[src/rtl/mc_pkg.sv]
// Shared constants for the multi-cycle MIPS control unit:
// opcodes, functs, ALU ops, FSM states and datapath selects.
package mc_pkg;

    localparam int ALU_OP_W = 4;
    localparam int ST_W     = 4;

    localparam logic [5:0] OP_RTYPE = 6'h00;
    localparam logic [5:0] OP_J     = 6'h02;
    localparam logic [5:0] OP_JAL   = 6'h03;
    localparam logic [5:0] OP_BEQ   = 6'h04;
    localparam logic [5:0] OP_ADDIU = 6'h09;
    localparam logic [5:0] OP_ORI   = 6'h0d;
    localparam logic [5:0] OP_LUI   = 6'h0f;
    localparam logic [5:0] OP_LW    = 6'h23;
    localparam logic [5:0] OP_SW    = 6'h2b;

    localparam logic [5:0] F_JR   = 6'h08;
    localparam logic [5:0] F_ADDU = 6'h21;
    localparam logic [5:0] F_SUBU = 6'h23;
    localparam logic [5:0] F_AND  = 6'h24;
    localparam logic [5:0] F_OR   = 6'h25;
    localparam logic [5:0] F_XOR  = 6'h26;

    localparam logic [ALU_OP_W-1:0] ALU_ADD = 4'd0;
    localparam logic [ALU_OP_W-1:0] ALU_SUB = 4'd1;
    localparam logic [ALU_OP_W-1:0] ALU_AND = 4'd2;
    localparam logic [ALU_OP_W-1:0] ALU_OR  = 4'd3;
    localparam logic [ALU_OP_W-1:0] ALU_XOR = 4'd4;
    localparam logic [ALU_OP_W-1:0] ALU_LUI = 4'd5;

    typedef enum logic [ST_W-1:0] {
        S_RST, S_FETCH, S_DECODE, S_EXEC_R, S_EXEC_I, S_WB_ALU,
        S_MEM_ADDR, S_MEM_RD, S_WB_MEM, S_MEM_WR, S_BRANCH,
        S_JUMP, S_TRAP
    } state_e;

    typedef enum logic [3:0] {
        C_NOP, C_RTYPE, C_ITYPE, C_LW, C_SW,
        C_BEQ, C_J, C_JAL, C_JR, C_ILL
    } cls_e;

    localparam logic [1:0] PC_ALU = 2'd0;
    localparam logic [1:0] PC_BR  = 2'd1;
    localparam logic [1:0] PC_JMP = 2'd2;
    localparam logic [1:0] PC_RS  = 2'd3;

    localparam logic [1:0] WSEL_RT = 2'd0;
    localparam logic [1:0] WSEL_RD = 2'd1;
    localparam logic [1:0] WSEL_RA = 2'd2;

    localparam logic [1:0] WD_ALU = 2'd0;
    localparam logic [1:0] WD_MEM = 2'd1;
    localparam logic [1:0] WD_PC  = 2'd2;

    localparam logic [1:0] SRC2_RT  = 2'd0;
    localparam logic [1:0] SRC2_4   = 2'd1;
    localparam logic [1:0] SRC2_IMM = 2'd2;

endpackage

[src/rtl/mc_decode.sv]
// Combinational instruction decoder: class, ALU op, imm extension
// and register write select for the control FSM.
module mc_decode
    import mc_pkg::*;
(
    input  logic [31:0] ir,
    output cls_e        cls,
    output logic [3:0]  alu_op,
    output logic        ext_op,
    output logic [1:0]  rf_wsel
);

    logic [5:0] op;
    logic [5:0] fn;
    logic       rt;

    assign op = ir[31:26];
    assign fn = ir[5:0];
    assign rt = (op == OP_RTYPE);

    always_comb begin
        cls     = C_ILL;
        alu_op  = ALU_ADD;
        ext_op  = 1'b0;
        rf_wsel = WSEL_RT;
        // ir==0 has funct 0, so it cannot overlap any R-type arm
        unique case (1'b1)
            (ir == 32'd0):            cls = C_NOP;
            (rt && fn == F_ADDU): begin
                cls = C_RTYPE; alu_op = ALU_ADD; rf_wsel = WSEL_RD;
            end
            (rt && fn == F_SUBU): begin
                cls = C_RTYPE; alu_op = ALU_SUB; rf_wsel = WSEL_RD;
            end
            (rt && fn == F_AND): begin
                cls = C_RTYPE; alu_op = ALU_AND; rf_wsel = WSEL_RD;
            end
            (rt && fn == F_OR): begin
                cls = C_RTYPE; alu_op = ALU_OR; rf_wsel = WSEL_RD;
            end
            (rt && fn == F_XOR): begin
                cls = C_RTYPE; alu_op = ALU_XOR; rf_wsel = WSEL_RD;
            end
            (rt && fn == F_JR):       cls = C_JR;
            (op == OP_ORI): begin
                cls = C_ITYPE; alu_op = ALU_OR;
            end
            (op == OP_ADDIU): begin
                cls = C_ITYPE; alu_op = ALU_ADD; ext_op = 1'b1;
            end
            (op == OP_LUI): begin
                cls = C_ITYPE; alu_op = ALU_LUI;
            end
            (op == OP_LW): begin
                cls = C_LW; ext_op = 1'b1;
            end
            (op == OP_SW): begin
                cls = C_SW; ext_op = 1'b1;
            end
            (op == OP_BEQ): begin
                cls = C_BEQ; alu_op = ALU_SUB;
            end
            (op == OP_J):             cls = C_J;
            (op == OP_JAL):           cls = C_JAL;
            default:                  cls = C_ILL;
        endcase
    end

endmodule

[src/rtl/mc_ctrl.sv]
// Multi-cycle MIPS control FSM driving the datapath strobes and ALU op.
// Define MC_CTRL_ILLEGAL_TRAP_EN to trap on undecodable instructions.
module mc_ctrl
    import mc_pkg::*;
(
    input  logic        clk,
    input  logic        rst_n,
    input  logic [31:0] ir,
    input  logic        zero,
    input  logic        mem_ready,
    output logic        ir_we,
    output logic        pc_we,
    output logic [1:0]  pc_src,
    output logic        mem_rd,
    output logic        mem_wr,
    output logic        rf_we,
    output logic [1:0]  rf_wsel,
    output logic [1:0]  rf_wdsel,
    output logic        alu_src1,
    output logic [1:0]  alu_src2,
    output logic        ext_op,
    output logic [3:0]  alu_op,
    output logic [3:0]  state,
    output logic        illegal
);

    state_e     st, nxt;
    cls_e       d_cls;
    logic [3:0] d_op;
    logic       d_ext;
    logic [1:0] d_wsel;

    mc_decode u_dec (
        .ir      (ir),
        .cls     (d_cls),
        .alu_op  (d_op),
        .ext_op  (d_ext),
        .rf_wsel (d_wsel)
    );

    always_ff @(posedge clk or negedge rst_n) begin
        if (!rst_n) st <= S_RST;
        else        st <= nxt;
    end

    assign state = st;

    always_comb begin
        nxt      = st;
        ir_we    = 1'b0;
        pc_we    = 1'b0;
        pc_src   = PC_ALU;
        mem_rd   = 1'b0;
        mem_wr   = 1'b0;
        rf_we    = 1'b0;
        rf_wsel  = WSEL_RT;
        rf_wdsel = WD_ALU;
        alu_src1 = 1'b0;
        alu_src2 = SRC2_RT;
        ext_op   = 1'b0;
        alu_op   = ALU_ADD;
        illegal  = 1'b0;
        unique case (st)
            S_RST: nxt = S_FETCH;
            S_FETCH: begin
                mem_rd   = 1'b1;
                alu_src1 = 1'b1;
                alu_src2 = SRC2_4;
                if (mem_ready) begin
                    ir_we = 1'b1;
                    pc_we = 1'b1;
                    nxt   = S_DECODE;
                end
            end
            S_DECODE: begin
                unique case (d_cls)
                    C_RTYPE:     nxt = S_EXEC_R;
                    C_ITYPE:     nxt = S_EXEC_I;
                    C_LW, C_SW:  nxt = S_MEM_ADDR;
                    C_BEQ:       nxt = S_BRANCH;
                    C_J, C_JAL,
                    C_JR:        nxt = S_JUMP;
`ifdef MC_CTRL_ILLEGAL_TRAP_EN
                    C_ILL:       nxt = S_TRAP;
`endif
                    default:     nxt = S_FETCH;
                endcase
            end
            S_EXEC_R: begin
                alu_op = d_op;
                nxt    = S_WB_ALU;
            end
            S_EXEC_I: begin
                alu_src2 = SRC2_IMM;
                ext_op   = d_ext;
                alu_op   = d_op;
                nxt      = S_WB_ALU;
            end
            S_WB_ALU: begin
                // keep the EXEC operands steering the ALU result being written
                rf_we    = 1'b1;
                rf_wsel  = d_wsel;
                alu_src2 = (d_cls == C_RTYPE) ? SRC2_RT : SRC2_IMM;
                ext_op   = d_ext;
                alu_op   = d_op;
                nxt      = S_FETCH;
            end
            S_MEM_ADDR: begin
                alu_src2 = SRC2_IMM;
                ext_op   = 1'b1;
                nxt      = (d_cls == C_SW) ? S_MEM_WR : S_MEM_RD;
            end
            S_MEM_RD: begin
                mem_rd   = 1'b1;
                alu_src2 = SRC2_IMM;
                ext_op   = 1'b1;
                if (mem_ready) nxt = S_WB_MEM;
            end
            S_WB_MEM: begin
                rf_we    = 1'b1;
                rf_wdsel = WD_MEM;
                nxt      = S_FETCH;
            end
            S_MEM_WR: begin
                mem_wr = 1'b1;
                if (mem_ready) nxt = S_FETCH;
            end
            S_BRANCH: begin
                alu_op = ALU_SUB;
                pc_src = PC_BR;
                pc_we  = zero;
                nxt    = S_FETCH;
            end
            S_JUMP: begin
                pc_we  = 1'b1;
                pc_src = (d_cls == C_JR) ? PC_RS : PC_JMP;
                if (d_cls == C_JAL) begin
                    rf_we    = 1'b1;
                    rf_wsel  = WSEL_RA;
                    rf_wdsel = WD_PC;
                end
                nxt = S_FETCH;
            end
            S_TRAP: begin
`ifdef MC_CTRL_ILLEGAL_TRAP_EN
                illegal = 1'b1;
                nxt     = S_TRAP;
`else
                nxt     = S_FETCH;
`endif
            end
            default: nxt = S_RST;
        endcase
    end

endmodule

[config.mk]
export PLATFORM = asap7
export DESIGN_NAME = mc_ctrl
export DESIGN_NICKNAME = d
export VERILOG_FILES = /design/src/rtl/mc_pkg.sv /design/src/rtl/mc_decode.sv /design/src/rtl/mc_ctrl.sv
export SDC_FILE = /design/constraint.sdc
export NUM_CORES = 1
export LEC_CHECK = 0
export ABC_AREA = 1
export BUFFER_PORTS_ARGS = -buffer_cell BUFx4_ASAP7_75t_R
export CAP_MARGIN = 15
export CORE_UTILIZATION = 54
export CORNER = WC
export CTS_CLUSTER_DIAMETER = 50
export DETAILED_ROUTE_END_ITERATION = 8
export PLACE_DENSITY = 0.92
export REMOVE_ABC_BUFFERS = 1
export SLEW_MARGIN = 5
export SYNTH_ARGS = -nofsm -noshare
export SYNTH_HDL_FRONTEND = slang
export SYNTH_SLANG_ARGS = --single-unit
[constraint.sdc]
# times in ps, capacitances in fF
create_clock -name clk -period 890 [get_ports clk]
set_input_delay 89 -clock clk [delete_from_list [all_inputs] [get_ports clk]]
set_output_delay 89 -clock clk [all_outputs]
set_load 2 [all_outputs]
==> results of run 1 <==
-- stage by stage --
step	setup slack (ps)	hold WS, ps	std cells
3_3_place_gp	389	90.2	273
6_report	352	34.7	276
3_5_place_dp	383	90.3	273
4_1_cts	352	35.1	276
2_1_floorplan	463	60.8	174
5_1_grt	337	32.7	276
-- synth_stat cells (2+ instances only) --
cell         number  area (sq um)
NOR2x1           34          2.97
INVx1            30          1.31
NAND2x1          16          1.40
AND2x2            9         0.787
AND3x1            9         0.787
NAND3x1           8          1.28
NOR3x1            8          1.28
OAI21x1           8         0.933
AOI21x1           6         0.700
BUFx2             6         0.437
OR3x1             6         0.525
NOR2x2            5         0.729
DFFASRHQNx1       4          1.52
NAND2x2           4         0.583
AOI211x1          3         0.525
OA21x2            3         0.306
AND2x4            2         0.292
AND4x1            2         0.204
INVx3             2         0.146
OA211x2           2         0.233
-- cell families (layout without fill, tap and decap cells) --
| family | after synthesis | count (layout) | share of synthesized area |
|---|---|---|---|
| compound gates | 25 | 25 | 0.171 |
| buf+inv | 42 | 95 | 0.128 |
| flops | 4 | 4 | 0.0848 |
| other cells | 2 | 6 | 0.00489 |
| simple gates | 104 | 104 | 0.611 |
-- power by group --
group / total (mW) / leakage (nW) / internal (mW) / switching [mW]
Sequential: 0.0114 / 9.18 / 0.00694 / 0.00445
Clock: 0.00435 / 2.83 / 0.00264 / 0.00171
Combinational: 0.0569 / 311 / 0.0269 / 0.0297
-- metal layers --
| layer | share of wire | vias up |
|---|---|---|
| M1 | - | 662 |
| M4 | 0.15 | 22 |
| M2 | 0.31 | 761 |
| M3 | 0.48 | 107 |
| M7 | 0 | - |
| M6 | 0 | 0 |
| M5 | 0.057 | 0 |
-- final timing paths --
check,startpoint,cells after the start,slack [ps],endpoint
max in group asynchronous,rst_n,1,840,state[0]$_DFFE_PN0P_
setup reg to reg,state[0]$_DFFE_PN0P_,8,485,state[2]$_DFFE_PN0P_
min in group clk,state[3]$_DFFE_PN0P_,1,115,state[3]$_DFFE_PN0P_
hold reg to reg,state[3]$_DFFE_PN0P_,1,115,state[3]$_DFFE_PN0P_
setup / recovery,state[3]$_DFFE_PN0P_,8,352,alu_op[1]
hold / removal,rst_n,1,35,state[2]$_DFFE_PN0P_
-- critical path, stage by stage (launching register included) --
cell and delay (ps):
DFFASRHQNx1 128, INVx3 29, NOR2x2 29, INVx1 38, NOR2x1 32, NOR2x1 37
INVx1 28, OA21x2 32, BUFx4 42
-- area by class of cell --
type	count	area, sq um	share of cell area
inverter	35	1.71	0.0689
multi-input combinational	129	14.0	0.566
tie	6	0.262	0.0106
tap	42	1.22	0.0495
timing repair buffer	57	5.82	0.235
sequential	4	1.52	0.0613
clock buffer	3	0.219	0.00884
==> run_results.csv, run 1 <==
group,metric,value,unit
min_path,hp-class,"input pin to async pin",
place,gp_congestion,0.485,
setup_path,worstPathArrival,449,ps
synth,ys_ff_latch,4,
cells_and_area,fin_util,0.762,
timing,maxSlewViolCount,0,
setup_path,worstPathRequired,801,ps
drt,wl_per_cell,1.34,um
cells_and_area,largest_reg_flops,4,
clocking,cts_setup_buffers,0,
die,io_pins,60,
drt,wl_m2,116,um
cells_and_area,final_cell_mix,"BUFx4, NOR2x1, INVx1",
outcome,status,"completed",
clocking,htreeDepth,1,
global_routing,grt-busiest-layer,"M3",
synth,syn_avg_cell_area,0.101,sq um
die,initial_core_util,0.551,
clocking,cts_buffers,3,
drt,dr_wl_m4,54,um
synth,async_reset_ff_frac,1.00,
timing,fin_worst_skew,2.34,ps
timing,tns,0,ps
clocking,cts-root-buf,"BUFx2",
global_routing,grt_use_m4,0.0413,
cells_and_area,layout-drive-gt1-share,0.389,
global_routing,grt_pass1_wl,648,um
cells_and_area,fin_area,24.7,sq um
timing,relSlewSlack,0.600,
power_and_ir_drop,cellLeakagePower,323,nW
drt,wl_m3,178,um
drt,drt-vias-per-instance,5.62,
synth,synth_area,17.9,sq um
drt,drc,0,
global_routing,grtUsagem2,0.162,
place,post_dp_cell_area,24.5,sq um
synth,synth-seq-area-share,0.0848,
die,fp.dieArea,60.1,sq um
clocking,cts_tree,"done",
synth,syn_inst,177,
power_and_ir_drop,powerDensity,2940,mW/mm^2
cells_and_area,fill_cells,176,
clocking,postCtsHoldBufs,0,
synth,yosys.cell_types.count,30,
setup_path,cp-end-kind,"primary output",
setup_path,crit_type,"flop to primary output",
clocking,path_clk_slew,15,ps
global_routing,grt_max_degree,8,
timing,fin_crit,538,ps
die,fp.dieH,7.76,um
die,rows,21,
global_routing,track_usage,0.0824,
timing,finalCritPeriodShare,0.604,
clocking,clk_path_buf_depth,2,
run,maxCapViolCount,0,
clocking,clk_latency,51,ps
global_routing,grt.m3_usage,0.171,
timing,setup_violations,0,
cells_and_area,insertedDiodeCount,0,
synth,dominantRegCellSynth,"DFFASRHQNx1",
setup_path,path_max_fanout,6,
drt,via_count,1552,
global_routing,grt_pass1_vias,1569,
cells_and_area,final_common_cell,"BUFx4",
global_routing,globalRoute.totalOverflow,0,
clocking,ctsResizeCount,0,
timing,rsz0062_at_grt,"false",
power_and_ir_drop,peakVddDrop,3.18,mV
cells_and_area,nets,272,
place,port_buffers,57,
timing,final-hold-violation-count,0,
clocking,clock-sinks,4,
die,coreArea,32.5,sq um
timing,tightest_slew,128,ps
drt,first_pass_iters,2,
die,dieWidth,7.76,um
synth,synth_warnings,1,
setup_path,worstSetupStartpointType,"flop",
drt,postRouteAntennaNets,0,
power_and_ir_drop,total_power,0.0727,mW
drt,drt_iter0_drc,14,
timing,fmax,1860,MHz
cells_and_area,syn_to_final_growth,38.3,%
drt,routed_wl,371,um
place,hpwl,355,um
Power figures use the tool's default switching activity.
==> run 2: changes to the inputs <==
--- a/config.mk
+++ b/config.mk
@@ -8,11 +8,11 @@
 export ABC_AREA = 1
 export BUFFER_PORTS_ARGS = -buffer_cell BUFx4_ASAP7_75t_R
 export CAP_MARGIN = 15
-export CORE_UTILIZATION = 54
+export CORE_UTILIZATION = 50
 export CORNER = WC
 export CTS_CLUSTER_DIAMETER = 50
 export DETAILED_ROUTE_END_ITERATION = 8
-export PLACE_DENSITY = 0.92
+export PLACE_DENSITY = 0.87
 export REMOVE_ABC_BUFFERS = 1
 export SLEW_MARGIN = 5
 export SYNTH_ARGS = -nofsm -noshare
==> constraint.sdc (replaced) <==
# times in ps, capacitances in fF
create_clock -name clk -period 520 [get_ports clk]
set_input_delay 52 -clock clk [delete_from_list [all_inputs] [get_ports clk]]
set_output_delay 52 -clock clk [all_outputs]
set_load 2 [all_outputs]
==> run_results.csv, run 2 (synthesis results as in run 1) <==
group,metric,value,unit
outcome,status,"completed",
cells_and_area,final_cell_mix,"BUFx4, NOR2x1, INVx1",
drt,wl_per_cell,1.41,um
clocking,cts_tree,"done",
die,rows,21,
setup_path,max_stage_delay,127,ps
setup_path,path_max_fanout,6,
power_and_ir_drop,powerDensity,5010,mW/mm^2
place,port_buffers,57,
timing,tns,0,ps
setup_path,worstPathRequired,468,ps
place,hpwl,363,um
clocking,ctsResizeCount,0,
drt,dr_wl_m4,42,um
timing,maxSlewViolCount,0,
global_routing,track_usage,0.0794,
place,gp_congestion,0.494,
setup_path,reg2reg_depth,8,
clocking,cts-root-buf,"BUFx2",
drt,via_count,1544,
timing,fin_worst_skew,1.86,ps
drt,routed_wl,391,um
timing,setup_violations,0,
timing,finalCritPeriodShare,0.949,
power_and_ir_drop,cellLeakagePower,324,nW
timing,rsz0062_at_grt,"false",
cells_and_area,nets,273,
cells_and_area,final_common_cell,"BUFx4",
drt,first_pass_iters,2,
cells_and_area,syn_to_final_growth,38.7,%
setup_path,cp-end-kind,"primary output",
timing,relSlewSlack,0.628,
cells_and_area,fill_cells,206,
global_routing,grt_pass1_vias,1558,
die,dieWidth,7.98,um
setup_path,crit_buf_inv,4,
drt,wl_m3,181,um
clocking,clk_path_buf_depth,2,
clocking,clock-sinks,4,
setup_path,r2r-end,"state[1]$_DFFE_PN0P_",
clocking,htreeDepth,1,
setup_path,r2r_setup_slack,117,ps
cells_and_area,largest_reg_flops,4,
cells_and_area,fin_util,0.737,
power_and_ir_drop,total_power,0.124,mW
place,dp.cells,273,
setup_path,worstPathArrival,442,ps
setup_path,slowest_stage,"DFFASRHQNx1",
setup_path,crit_type,"flop to primary output",
cells_and_area,finalNonFillerCells,277,
run,maxCapViolCount,0,
drt,postRouteAntennaNets,0,
setup_path,cp_cell_sequence,"INVx3 -> NOR2x2 -> INVx1 -> NOR2x1 -> NOR2x1 -> INVx1 -> OA21x2 -> BUFx4",
setup_path,worstSetupStartpointType,"flop",
clocking,path_clk_slew,15,ps
die,fp.dieH,7.98,um
setup_path,r2r-start,"state[0]$_DFFE_PN0P_",
drt,drc,0,
clocking,cts_setup_buffers,0,
timing,fin_crit,494,ps
clocking,postCtsHoldBufs,1,
die,initial_core_util,0.531,
die,coreArea,33.7,sq um
setup_path,crit_start,"state[3]$_DFFE_PN0P_",
drt,drt_iter0_drc,12,
timing,final-hold-violation-count,0,
clocking,clk_latency,50,ps
global_routing,globalRoute.totalOverflow,0,
min_path,hp-class,"input pin to async pin",
global_routing,grt_pass1_wl,686,um
timing,tightest_slew,119,ps
cells_and_area,insertedDiodeCount,0,
drt,drt-vias-per-instance,5.57,
setup_path,critPathTopFamily,"buffers and inverters",
cells_and_area,layout-drive-gt1-share,0.391,
power_and_ir_drop,peakVddDrop,1.30,mV
clocking,cts_buffers,3,
drt,wl_m2,151,um
timing,fmax,2030,MHz
global_routing,grt_max_degree,8,
die,io_pins,60,
die,fp.dieArea,63.7,sq um
==> run 2: worst reg2reg max path, delay by kind of cell (launching register included) <==
family / cells / stage delay (ps)
flops: 1 / 130
simple gates: 4 / 117
compound gates: 2 / 74
buf+inv: 2 / 49
==> run 2: where the power goes <==
part	internal [mW]	switching (mW)	total [mW]
Sequential	0.0119	0.00734	0.0192
Clock	0.00451	0.00280	0.00732
Combinational	0.0460	0.0515	0.0978
Total	0.0624	0.0616	0.124
==> run 2: final cells by class <==
type                    count  area, sq um  share of cell area
clock buffers               3        0.219             0.00881
inverters                  35         1.71              0.0687
multi-input cells         129         14.0               0.564
flip-flops and latches      4         1.52              0.0611
well taps                  42         1.22              0.0494
tie cells                   6        0.262              0.0106
repair buffers             58         5.89               0.237
==> run 2: worst max-delay path by stage <==
| stage | end | slack (ps) | depth (start not counted) |
|---|---|---|---|
| 3_3_place_gp | rf_wdsel[1] | 83 | 9 |
| 6_report | alu_op[1] | 26 | 8 |
| 2_1_floorplan | state[1]$_DFFE_PN0P_ | 130 | 8 |
| 5_1_grt | alu_op[1] | 15 | 8 |
| 3_5_place_dp | rf_wsel[1] | 77 | 9 |
| 4_1_cts | alu_op[1] | 29 | 8 |
==> run 2: stage by stage <==
stage | worst slack [ps] | instance area, sq um | hold WS [ps]
detailed placement | 77.5 | 24.5 | 53.4
finish | 26.4 | 24.8 | 21.4
global placement | 82.6 | 24.5 | 53.4
global route | 14.6 | 24.8 | 20.7
CTS | 28.6 | 24.8 | 21.0
floorplan | 130 | 17.5 | 23.8
==> run 2: layer usage <==
| metal | up-vias | share of wire | global-route usage |
|---|---|---|---|
| M7 | - | 0 | 0 |
| M6 | 0 | 0 | 0 |
| M5 | 0 | 0.038 | 0.0266 |
| M4 | 15 | 0.11 | 0.0292 |
| M3 | 91 | 0.46 | 0.159 |
| M2 | 774 | 0.39 | 0.172 |
| M1 | 664 | - | - |
==> run 3: changes to the inputs <==
--- a/config.mk
+++ b/config.mk
@@ -12,9 +12,11 @@
 export CORNER = WC
 export CTS_CLUSTER_DIAMETER = 50
 export DETAILED_ROUTE_END_ITERATION = 8
-export PLACE_DENSITY = 0.87
+export PLACE_DENSITY = 0.86
 export REMOVE_ABC_BUFFERS = 1
 export SLEW_MARGIN = 5
 export SYNTH_ARGS = -nofsm -noshare
 export SYNTH_HDL_FRONTEND = slang
+export SYNTH_HIERARCHICAL = 1
+export SYNTH_MINIMUM_KEEP_SIZE = 0
 export SYNTH_SLANG_ARGS = --single-unit
==> run_results.csv, run 3 <==
group,metric,value,unit
die,fp.dieArea,66.0,sq um
synth,synth_common_cells,"NOR2x1, INVx1, NAND2x1",
synth,syn_avg_cell_area,0.102,sq um
power_and_ir_drop,total_power,0.120,mW
cells_and_area,final_common_cell,"BUFx4",
clocking,clk_latency,51,ps
run,maxCapViolCount,0,
setup_path,path_max_fanout,4,
cells_and_area,syn_to_final_growth,39.0,%
place,port_buffers,57,
drt,dr_wl_m4,32,um
timing,rsz0062_at_grt,"true",
drt,wl_per_cell,1.24,um
cells_and_area,multi_input_area,14.9,sq um
power_and_ir_drop,pwr-share-seq,0.140,
global_routing,grt_pass1_wl,628,um
drt,first_pass_iters,2,
synth,ys_ff_latch,4,
setup_path,worstPathArrival,451,ps
drt,wl_m3,181,um
timing,relSlewSlack,0.614,
cells_and_area,register_area,1.52,sq um
cells_and_area,insertedDiodeCount,0,
die,io_pins,60,
clocking,cts_buffers,3,
power_and_ir_drop,pwr-share-clk,0.062,
drt,drt-vias-per-instance,5.27,
setup_path,crit_type,"input pin to primary output",
setup_path,cp-end-kind,"primary output",
timing,fin_crit,503,ps
synth,post-synth-top-count-cell,"NOR2x1",
synth,synth-seq-area-share,0.0809,
cells_and_area,final_cell_mix,"BUFx4, NOR2x1, INVx1",
clocking,cts_tree,"done",
synth,async_reset_ff_frac,1.00,
timing,maxSlewViolCount,0,
drt,wl_m2,112,um
drt,postRouteAntennaNets,0,
power_and_ir_drop,p_sw_frac,0.514,
place,post_dp_cell_area,25.7,sq um
power_and_ir_drop,p_comb_frac,0.798,
drt,via_count,1522,
global_routing,grt_max_degree,9,
drt,drt_iter0_drc,9,
timing,finalCritPeriodShare,0.967,
clocking,path_clk_slew,16,ps
global_routing,globalRoute.totalOverflow,0,
synth,dominantRegCellSynth,"DFFASRHQNx1",
timing,setup_violations,0,
setup_path,reg2reg_depth,5,
synth,synth_area_leaders,"NOR2x1, NAND2x1, DFFASRHQNx1",
setup_path,r2r-end,"state[0]$_DFFE_PN0P_",
clocking,clock-sinks,4,
timing,fmax,1990,MHz
power_and_ir_drop,powerDensity,4620,mW/mm^2
setup_path,r2r_setup_slack,146,ps
place,hpwl,342,um
timing,final-hold-violation-count,0,
synth,yosysTopAreaCellShare,0.187,
outcome,status,"completed",
power_and_ir_drop,cellLeakagePower,352,nW
setup_path,worstSetupStartpointType,"input pin",
clocking,cts-root-buf,"BUFx2",
timing,tightest_slew,123,ps
global_routing,track_usage,0.0725,
global_routing,grt_pass1_vias,1576,
power_and_ir_drop,netSwitchingPower,0.0620,mW
clocking,cts_setup_buffers,0,
min_path,hp-class,"input pin to async pin",
cells_and_area,largest_reg_flops,4,
synth,yosys.area.top_type,"NOR2x1",
setup_path,worstPathRequired,468,ps
die,coreArea,35.9,sq um
die,initial_core_util,0.522,
cells_and_area,fin_area,26.1,sq um
cells_and_area,layout-drive-gt1-share,0.396,
die,rows,22,
setup_path,r2r-start,"state[1]$_DFFE_PN0P_",
timing,fin_worst_skew,2.95,ps
die,dieWidth,8.12,um
synth,yosys.cell_types.count,30,
die,fp.dieH,8.12,um
power_and_ir_drop,p_int,0.0581,mW
clocking,htreeDepth,1,
drt,drc,0,
place,gp_congestion,0.470,
drt,routed_wl,358,um
cells_and_area,fill_cells,203,
synth,synth_area,18.8,sq um
cells_and_area,nets,283,
synth,syn_inst,184,
synth,synth_warnings,33,
clocking,clk_path_buf_depth,2,
power_and_ir_drop,peakVddDrop,1.28,mV
-- run 3: worst max-delay path by stage --
stage | startpoint | to | cells after the start
after floorplan | ir[30] | rf_we | 10
after global placement | ir[30] | alu_src2[1] | 12
after detailed placement | ir[31] | pc_src[0] | 11
after CTS | ir[31] | pc_src[0] | 11
after global routing | ir[31] | pc_src[0] | 11
final | ir[31] | pc_src[0] | 11
-- run 3: per-stage QoR --
step	setup TNS, ps	cells	setup slack [ps]	util	hold WS (ps)
floorplan	0	182	72.5	-	23.8
global placement	0	285	16.7	0.716	53.1
detailed placement	0	285	5.99	0.716	53.5
CTS	0	289	5.67	0.724	20.0
global route	-3.16	289	-3.16	0.725	22.7
finish	0	289	17.2	0.725	21.6
-- run 3: logic make-up after synthesis --
kind of cell	share of synthesized area
DFF	0.0809
and+or+nand+nor	0.666
buffers and inverters	0.117
other	0.00700
AOI/OAI and AO/OA	0.128
-- run 3: final cells by class --
| cell class | count | area share |
|---|---|---|
| tap | 44 | 0.0492 |
| tie | 7 | 0.0118 |
| inverter | 35 | 0.0688 |
| timing repair buffer | 60 | 0.232 |
| multi-input combinational | 136 | 0.572 |
| clock buffer | 3 | 0.00839 |
| sequential | 4 | 0.0582 |
-- run 3: power groups by stage --
stage          clock network (mW)  registers [mW]  logic [mW]
2_1_floorplan                   0          0.0166      0.0649
3_3_place_gp                    0          0.0170      0.0952
3_5_place_dp                    0          0.0169      0.0963
4_1_cts                   0.00739          0.0169      0.0966
5_1_grt                   0.00765          0.0171       0.101
6_report                  0.00748          0.0169      0.0961
-- run 3: worst max-delay path, stage by stage --
cell      delay, ps
BUFx4            38
NOR2x2           31
NAND2x1          21
NOR2x1           33
NOR3x1           43
NAND2x1          32
NOR3x1           31
BUFx2            41
NAND3x1          42
AOI211x1         33
BUFx4            51
-- run 3: timing repair --
item,CTS,global route
hold buffers,1,0
endpoints found under the setup margin,0,4
hold endpoints to repair,4,0
resized for setup,0,2
-- run 3: metal layers --
layer / track usage / part of all wire
M7: 0 / 0
M6: 0 / 0
M5: 0.0406 / 0.087
M4: 0.0231 / 0.089
M3: 0.157 / 0.51
M2: 0.132 / 0.31
